## src/rtl/display_scan_ctrl.sv

```systemverilog
// display_scan_ctrl: four-digit BCD display scanner with frame-aligned value swap; optional leading-zero blanking via DISPLAY_SCAN_LZB_EN
module display_scan_ctrl #(
  parameter int DIV = 50000
) (
  input  logic        clk,
  input  logic        rst,
  input  logic        ld,
  input  logic [15:0] val,
  output logic        a,
  output logic        b,
  output logic        c,
  output logic        d,
  output logic [3:0]  dig_n,
  output logic        frame,
  output logic        pend,
  output logic        err
);
  localparam int W = $clog2(DIV);
  logic [W-1:0] cnt;
  logic [1:0]   idx;
  logic [15:0]  shadow, active;
  logic [3:0]   nib;
  logic         tick, wrap, blank;
  assign tick = cnt == W'(DIV - 1);
  assign wrap = tick && idx == 2'd3;
  // prescaler steps the digit index once per slot
  always_ff @(posedge clk or posedge rst)
    if (rst) begin
      cnt <= '0;
      idx <= '0;
    end else begin
      cnt <= tick ? '0 : cnt + W'(1);
      idx <= tick ? idx + 2'd1 : idx;
    end
  // new values wait in shadow and swap in only at the wrap so a frame never mixes two values
  always_ff @(posedge clk or posedge rst)
    if (rst) begin
      shadow <= '0;
      active <= '0;
      pend   <= 1'b0;
      frame  <= 1'b0;
    end else begin
      if (ld) shadow <= val;
      if (wrap) active <= ld ? val : pend ? shadow : active;
      pend  <= wrap ? 1'b0 : (ld | pend);
      frame <= wrap;
    end
  // select the nibble for the current digit slot
  always_comb
    nib = idx == 2'd0 ? active[3:0] : idx == 2'd1 ? active[7:4] : idx == 2'd2 ? active[11:8] : active[15:12];
`ifdef DISPLAY_SCAN_LZB_EN
  logic z3, z2, z1;
  assign z3    = active[15:12] == 4'd0;
  assign z2    = z3 && active[11:8] == 4'd0;
  assign z1    = z2 && active[7:4] == 4'd0;
  assign blank = idx == 2'd3 ? z3 : idx == 2'd2 ? z2 : idx == 2'd1 ? z1 : 1'b0;
`else
  assign blank = 1'b0;
`endif
  assign err          = nib > 4'd9;
  assign {a, b, c, d} = (err | blank) ? 4'hF : nib;
  assign dig_n        = cnt == '0 ? 4'hF : ~(4'b0001 << idx);
endmodule

```

## config.mk

```make
export PLATFORM = ihp-sg13g2
export DESIGN_NAME = display_scan_ctrl
export DESIGN_NICKNAME = d
export VERILOG_FILES = /design/src/rtl/display_scan_ctrl.sv
export SDC_FILE = /design/constraint.sdc
export NUM_CORES = 1
export LEC_CHECK = 0
export BUFFER_PORTS_ARGS = -buffer_cell sg13g2_buf_2
export CAP_MARGIN = 20
export CELL_PAD_IN_SITES_DETAIL_PLACEMENT = 0
export CELL_PAD_IN_SITES_GLOBAL_PLACEMENT = 1
export CORE_MARGIN = 20
export CORE_UTILIZATION = 52
export CTS_CLUSTER_SIZE = 6
export DETAILED_ROUTE_END_ITERATION = 8
export HOLD_SLACK_MARGIN = 0.06
export PLACE_DENSITY_LB_ADDON = 0.1
export SETUP_SLACK_MARGIN = 0.2
export SYNTH_ARGS = -nofsm -noshare
export SYNTH_HDL_FRONTEND = slang
export SYNTH_SLANG_ARGS = --single-unit
```

## constraint.sdc

```tcl
create_clock -name clk -period 2.6 [get_ports clk]
set_clock_uncertainty 0.2 [all_clocks]
set_input_delay 0.26 -clock clk [delete_from_list [all_inputs] [get_ports clk]]
set_output_delay 0.26 -clock clk [all_outputs]
set_load 0.02 [all_outputs]
```

# --- After elaboration in Yosys (flattened, before gate mapping) ---
# Cells that the tools add are included.
op_classes:
  add_sub_neg: 2
  magnitude_cmp: 1
  eq_ne: 4
  shift: 1
  muxes: 9
  n_bitwise: 2
  n_reduce_logical: 5
op_table:
  columns: ["operator", "n"]
  rows:
  - ["$mux W16", 3]
  - ["$mux W4", 5]
  - ["$add A16 B1 Y16 const B", 1]
  - ["$eq A16 B16 Y1 const B", 1]
  - ["$logic_not A16 Y1", 1]
  - ["$eq A2 B2 Y1 const B", 2]
  - ["$gt A4 B4 Y1 const B", 1]
  - ["$not A4 Y4", 1]
  - ["$shl A1 B2 Y4 const A", 1]
  - ["$add A2 B1 Y2 const B", 1]
  - ["$eq A2 B1 Y1 const B", 1]
  - ["$logic_not A2 Y1", 1]
  - ["$reduce_and A2 Y1", 1]
  - ["$reduce_bool A2 Y1", 1]
  - ["$logic_and A1 B1 Y1", 1]
  - ["$mux W1", 1]
  - ["$or A1 B1 Y1", 1]
totals:
  register_bits: 52
  input_bits: 19
  out_inout_bits: 11
  wordCells: 30

# --- Depth between registers and ports, before layout ---
# Gate-level depths: netlist (run 1).
logic_depth:
  ltp_word: 6
  mapped_depth: 7
  mapped_depth_nobuf: 4

# --- Worst setup path after synthesis (run 1) ---
# Ideal clock, no wire load.
synth_path:
  path_type: "register -> output"
  from: "register idx[0]"
  to: "output port d"
  t_arrival_ns: 1.041
  required_ns: 2.140
  setup_slack_ns: 1.099
  stages_incl_launch_ff: 6
  n_path_buf: 1
  cell_sequence: "dfrbpq_1 -> buf_1 -> mux4_1 -> o21ai_1 -> inv_1 -> or2_1"
synth_via:
  elab_chain_len: 6
  word_cells_on_any_way: 8
  classes_between: "order compare (1); eq/ne (2); mux (4); reduce/logical (1)"
synth_rtl:
  columns: ["element", "line", "text"]
  rows:
  - ["from (decl)", "20", "logic [1:0] idx;"]
  - ["from (signal assigned)", "33", "idx <= tick ? idx + 2'd1 : idx;"]
  - ["$eq A2 B2 Y1", "50", "nib = idx == 2'd0 ? active[3:0] : idx == 2'd1 ? active[7:4] : idx == 2'd2 ? active[11:8] : active[15:12];"]
  - ["$mux W4 (2 in a row)", "50", null]
  - ["$mux W4 *", "50", null]
  - ["$gt A4 B4 Y1 *", "60", "assign err = nib > 4'd9;"]
  - ["net err", "16", "output logic err"]
  - ["$mux W4 *", "61", "assign {a, b, c, d} = (err | blank) ? 4'hF : nib;"]
  - ["to (decl)", "12", "output logic d,"]
# The timed path passes the listed nets; every way through them passes the cells marked *.

# --- Worst setup path after layout (run 1) ---
layout_path:
  from: "register idx[0]"
  to: "output port d"
layout_via:
  elab_chain_len: 6
  word_cells_on_any_way: 8
  classes_between: "order compare (1); eq/ne (2); mux (4); reduce/logical (1)"
layout_rtl:
  columns: ["element", "line"]
  rows:
  - ["$eq A2 B2 Y1", "50"]
  - ["$mux W4 (2 in a row)", "50"]
  - ["$mux W4 *", "50"]
  - ["$gt A4 B4 Y1", "60"]
  - ["$mux W4 *", "61"]
# Every way passes the cells marked *; elsewhere a longest branch is shown, timed or not.

==> results of run 1 <==
layer usage:
metal / vias up / wire length (um) / track usage (%)
Metal1: 781 / - / -
Metal3: 6 / 3300 / 9.66
Metal2: 704 / 3280 / 13.2
Metal5: - / 0 / 0
Metal4: 0 / 8 / 0
worst max path at each step:
stage,to,start,depth (start not counted)
finish,d,idx[0],5
detailed placement,d,idx[0],5
global placement,d,idx[0],5
floorplan,active[0],rst,1
global route,d,idx[0],5
CTS,d,idx[0],5
per-stage QoR:
| step | power [mW] | cells | worst slack (ns) |
|---|---|---|---|
| 5_1_grt | 1.50 | 237 | 0.629 |
| 6_report | 1.46 | 237 | 0.766 |
| 4_1_cts | 1.46 | 237 | 0.747 |
| 3_3_place_gp | 1.15 | 207 | 1.05 |
| 2_1_floorplan | 1.14 | 172 | 1.02 |
| 3_5_place_dp | 1.15 | 207 | 1.02 |
power by group through the flow:
stage | combinational (mW) | sequential, mW | clock [mW]
2_1_floorplan | 0.0285 | 1.11 | 0
3_3_place_gp | 0.0452 | 1.11 | 0
3_5_place_dp | 0.0467 | 1.11 | 0
4_1_cts | 0.0627 | 1.09 | 0.308
5_1_grt | 0.0678 | 1.09 | 0.337
6_report | 0.0621 | 1.09 | 0.302
final cells by class:
type	instances	area [um2]
clock inverters	4	21.8
flip-flops and latches	52	2550
clock buffers	9	131
multi-input cells	108	1510
inverters	5	27.2
repair buffers	59	635
fillers	362	2890
cell usage after synthesis (all sizes together) (3+ instances only):
library cell and instances:
nand2b 3, buf 7, xnor2 8, nor3 4, inv 5, xor2 8
nor2 11, mux2 32, nand4 5, dfrbpq 52, nand2 6, and4 4
mux4 4, nand3 10
sequential cells by signal (all words and copies together) (netlist names):
register / cells
active: 16
cnt: 16
frame: 1
idx: 2
pend: 1
shadow: 16
cells by family (layout without fill, tap and decap cells):
| family | after synthesis | in the layout | synth area share, % |
|---|---|---|---|
| mux | 36 | 36 | 17.7 |
| compound gates | 4 | 4 | 0.864 |
| flops | 52 | 52 | 60.6 |
| simple gates | 52 | 52 | 11.7 |
| xor+xnor | 16 | 16 | 5.53 |
| buf+inv | 12 | 77 | 3.54 |
timing repair:
action | 4_1_cts | 5_1_grt
setup endpoints to repair | 0 | 0
endpoints found under the hold margin | 17 | 0
hold buffers | 17 | 0
worst max-delay path: cells and delay by family (launching register included):
kind | cells | cell delay (ns)
buffers and inverters | 2 | 0.18
multiplexers | 1 | 0.32
AO/OA/AOI/OAI | 1 | 0.16
AND/OR/NAND/NOR | 1 | 0.11
flip-flops | 1 | 0.36
==> results_dict.tcl, run 1 <==
set metrics [dict create \
    status "finished, final reports clean" \
    rsz0062_at_grt "no" \
    cp.required_ns 2.14 \
    grt_use_total_pct 5.62 \
    relSlewSlack_pct 88.7 \
    p_int_mw 1.26 \
    antenna_cells 0 \
    critPathArrivalTime_ns 1.37 \
    syn-num-nets 191 \
    antenna_found_initial 0 \
    maxSlewViolCount 0 \
    rr_startpoint "cnt[5]" \
    wl_per_cell_um 27.8 \
    cp-end-kind "primary output" \
    period_share_pct 70.5 \
    clkTransAtPathRegs_ns 0.05 \
    grt_pass1_wl_um 10600 \
    yosys_warnings 1 \
    synth_area_leaders "dfrbpq_1, mux2_1, mux4_1" \
    tapCellCount 0 \
    drtPass1Iterations 4 \
    p_per_area_nw_per_um2 300 \
    drc_errors 0 \
    peakVddDrop_uv 1480 \
    ys_ff_latch 52 \
    h-tree-depth 3 \
    clk_latency_ns 0.23 \
    placed_area_um2 4440 \
    critical-path-max-stage-delay_ns 0.36 \
    crit_fanout 7 \
    die_h_um 130 \
    io_buffer_count 29 \
    clockRootBuffer "buf_4" \
    fin_tns_setup_ns 0 \
    die_width_um 130 \
    avgSynthCellArea_um2 24.4 \
    rows 23 \
    critPathKind "register to primary output" \
    cts_sinks 52 \
    final_cell_mix "dfrbpq_1, buf_2, mux2_1" \
    routed_wirelength_um 6590 \
    p_switching_uw 199 \
    drive_gt1_share_pct 19.4 \
    r2r_slack_ns 1.09 \
    post_cts_resized 0 \
    nets 254 \
    viasPerCell 6.29 \
    io-pin-count 30 \
    start_util_pct 54.1 \
    dieArea_um2 16900 \
    vias 1491 \
    sw_frac_of_total_pct 13.6 \
    drv_fanout 0 \
    combPwrFrac_pct 4.3 \
    synth_cells 172 \
    hold_viol 0 \
    ant_nets 0 \
    path_cells "mux4_1 > o21ai_1 > inv_1 > or2_1 > buf_2" \
    start_kind "register" \
    grt_max_degree 9 \
    final_common_cell "dfrbpq_1" \
    postCtsSetupBuffers 0 \
    ys_seq_area_share_pct 60.6 \
    pwr-share-clk_pct 20.7 \
    grt_pass1_vias 1711 \
    synthToLayoutAreaGrowth_pct 15.8 \
    drv_cap 0 \
    period_needed_ns 1.83 \
    fmax_mhz 545 \
    fin_area_um2 4870 \
    synth_area_um2 4200 \
    min_path_cells 1 \
    cts_inserted_buffers 9 \
    cp_slowest_cell "dfrbpq_1" \
    min_to "cnt[10]" \
    fin_util_pct 62.7 \
    yosys.area.top_type "dfrbpq_1" \
    ys.flop_type "dfrbpq_1" \
    clockBufferDepth 2 \
    final-setup-viol-count 0 \
    min-delay-start "cnt[10]" \
    hpwlAfterDp_um 4880 \
    seq_power_share_pct 75.0 \
    rr_endpoint "active[14]" \
    timing.hold.ws_ns 0.109 \
    gp_congestion 0.500 \
    worst_slew_pin_slew_ns 0.285 \
    core_um2 7760 \
    synth_top_area_share_pct 60.6 \
    drtIter0Drc 37 \
    hp-class "register to register" \
    synth_cell_type_count 25 \
    leakage_nw 214 \
    cts_tree "built" \
    reg2reg_depth 5 \
    grt_overflow 0 \
]
Note: power is estimated with default switching activity, not from simulation.
==> inputs of run 2 (changes only) <==
--- a/config.mk
+++ b/config.mk
@@ -10,7 +10,7 @@
 export CELL_PAD_IN_SITES_DETAIL_PLACEMENT = 0
 export CELL_PAD_IN_SITES_GLOBAL_PLACEMENT = 1
 export CORE_MARGIN = 20
-export CORE_UTILIZATION = 52
+export CORE_UTILIZATION = 44
 export CTS_CLUSTER_SIZE = 6
 export DETAILED_ROUTE_END_ITERATION = 8
 export HOLD_SLACK_MARGIN = 0.06
==> constraint.sdc (replaced) <==
create_clock -name clk -period 1.5 [get_ports clk]
set_clock_uncertainty 0.2 [all_clocks]
set_input_delay 0.15 -clock clk [delete_from_list [all_inputs] [get_ports clk]]
set_output_delay 0.15 -clock clk [all_outputs]
set_load 0.02 [all_outputs]
==> run 2 against run 1 <==
Net effect:
- the run now ends with negative setup slack unresolved
- clock power grew 84%
- sequential cell count is the same
- cell count up 18%
- worst setup slack worse by 0.81 ns
- utilization down 3.3 points
- register-to-register slack lost 1.0 ns
- critical endpoint is now b
- largest cell class unchanged
==> results_dict.tcl, run 2 (synthesized netlist as in run 1, its figures left out) <==
set metrics [dict create \
    vias 1618 \
    die_width_um 138 \
    grt_max_degree 9 \
    critPathArrivalTime_ns 1.20 \
    critPathKind "register to primary output" \
    rows 25 \
    cts_inserted_buffers 9 \
    min_path_cells 3 \
    status "complete, but fails checks" \
    antenna_found_initial 0 \
    grt_pass1_vias 1788 \
    clockRootBuffer "buf_4" \
    crit_fanout 4 \
    fmax_mhz 646 \
    dieArea_um2 19000 \
    r2r_slack_ns 0.07 \
    cts_sinks 52 \
    start_kind "register" \
    grt_overflow 0 \
    die_h_um 138 \
    largestRegisters "active x16, cnt x16, shadow x16" \
    gp_congestion 0.512 \
    drv_cap 0 \
    timing.hold.ws_ns 0.0979 \
    grt_pass1_wl_um 11300 \
    relSlewSlack_pct 90.0 \
    hp-class "primary input to register" \
    fin_area_um2 5470 \
    reg2reg_depth 7 \
    peakVddDrop_uv 2540 \
    drtIter0Drc 92 \
    clockBufferDepth 2 \
    crit_top_cell "buf_2" \
    drv_fanout 0 \
    antenna_cells 0 \
    cp_slowest_cell "mux4_1" \
    final_cell_mix "dfrbpq_1, buf_2, buf_1" \
    routed_wirelength_um 7290 \
    worst_slew_pin_slew_ns 0.251 \
    placed_area_um2 4550 \
    final-setup-viol-count 3 \
    io-pin-count 30 \
    period_needed_ns 1.55 \
    rr_startpoint "cnt[3]" \
    h-tree-depth 3 \
    hold_viol 0 \
    drc_errors 0 \
    p_per_area_nw_per_um2 471 \
    fin_ws_ns -0.0478 \
    wl_per_cell_um 26.1 \
    drive_gt1_share_pct 30.8 \
    min_to "active[8]" \
    drtPass1Iterations 4 \
    fin_cells 279 \
    place_inst 219 \
    critical-path-max-stage-delay_ns 0.25 \
    path_cells "mux4_1 > o21ai_1 > buf_2 > nand2b_1 > buf_2" \
    clkTransAtPathRegs_ns 0.05 \
    ant_nets 0 \
    nets 293 \
    synthToLayoutAreaGrowth_pct 30.2 \
    violations "negative setup slack" \
    tapCellCount 0 \
    hpwlAfterDp_um 5150 \
    fillers 471 \
    clk_latency_ns 0.23 \
    cp-end-kind "primary output" \
    leakage_nw 273 \
    start_util_pct 45.6 \
    min-delay-start "ld" \
    period_share_pct 103 \
    grt_use_total_pct 5.30 \
    fin_tns_setup_ns -0.101 \
    rr_endpoint "active[9]" \
    final_common_cell "dfrbpq_1" \
    power_mw 2.58 \
    cp_top_family "multiplexers" \
    crit_buf_inv 2 \
    maxSlewViolCount 0 \
    cp.required_ns 1.15 \
    rsz0062_at_grt "yes" \
    core_um2 9210 \
    io_buffer_count 29 \
    cts_tree "built" \
    viasPerCell 5.80 \
]
## run 2: worst register-to-register path, stage by stage (launching register included)
cell	delay, ns
dfrbpq_2	0.21
buf_8	0.07
and4_1	0.18
nand3_1	0.16
or3_1	0.19
buf_2	0.09
buf_8	0.08
mux2_2	0.14
## run 2: area by class of cell
type                       instances  area [um2]  share of cell area (%)
sequential                        52        2560                    46.8
multi-input combinational        108        1570                    28.7
timing repair buffer              98        1130                    20.7
clock buffer                      12         152                    2.79
inverter                           5        30.8                   0.564
clock inverter                     4        21.8                   0.398
## run 2: timing repair
item	in CTS	in global routing
hold buffers	21	0
setup buffers	14	9
endpoints found under the setup margin	27	34
pin swaps	10	7
endpoints found under the hold margin	36	0
cloned	0	0
gates resized for setup	23	18
## run 2: how the worst max path moves through the flow
stage                      start    endpoint  slack (ns)  cells after the start
after floorplan           cnt[0]  active[15]        0.14                      7
after global placement    cnt[5]  active[12]        0.11                      5
after detailed placement  cnt[5]  active[11]        0.08                      5
after CTS                 idx[0]           d       -0.07                      5
after global routing      idx[0]           b       -0.12                      5
final                     idx[0]           b       -0.05                      5
## run 2: where the power goes
part / total, mW / switching (mW) / internal, mW
Clock: 0.556 / 0.304 / 0.252
Combinational: 0.123 / 0.0467 / 0.0765
Sequential: 1.90 / 0.00718 / 1.89
Total: 2.58 / 0.358 / 2.22
## run 2: per-layer routing
layer   global-route usage, %  vias up  wire length [um]
Metal5                      0        -                 0
Metal4                      0        0                99
Metal3                   8.45       10              3250
Metal2                   13.3      746              3940
Metal1                      -      862                 -
## run 2: stage by stage
stage | util (%) | worst slack (ns)
after floorplan | - | 0.143
final | 59.4 | -0.0478
after detailed placement | 49.5 | 0.0786
after global routing | 59.4 | -0.120
after CTS | 57.6 | -0.0689
after global placement | 49.5 | 0.113
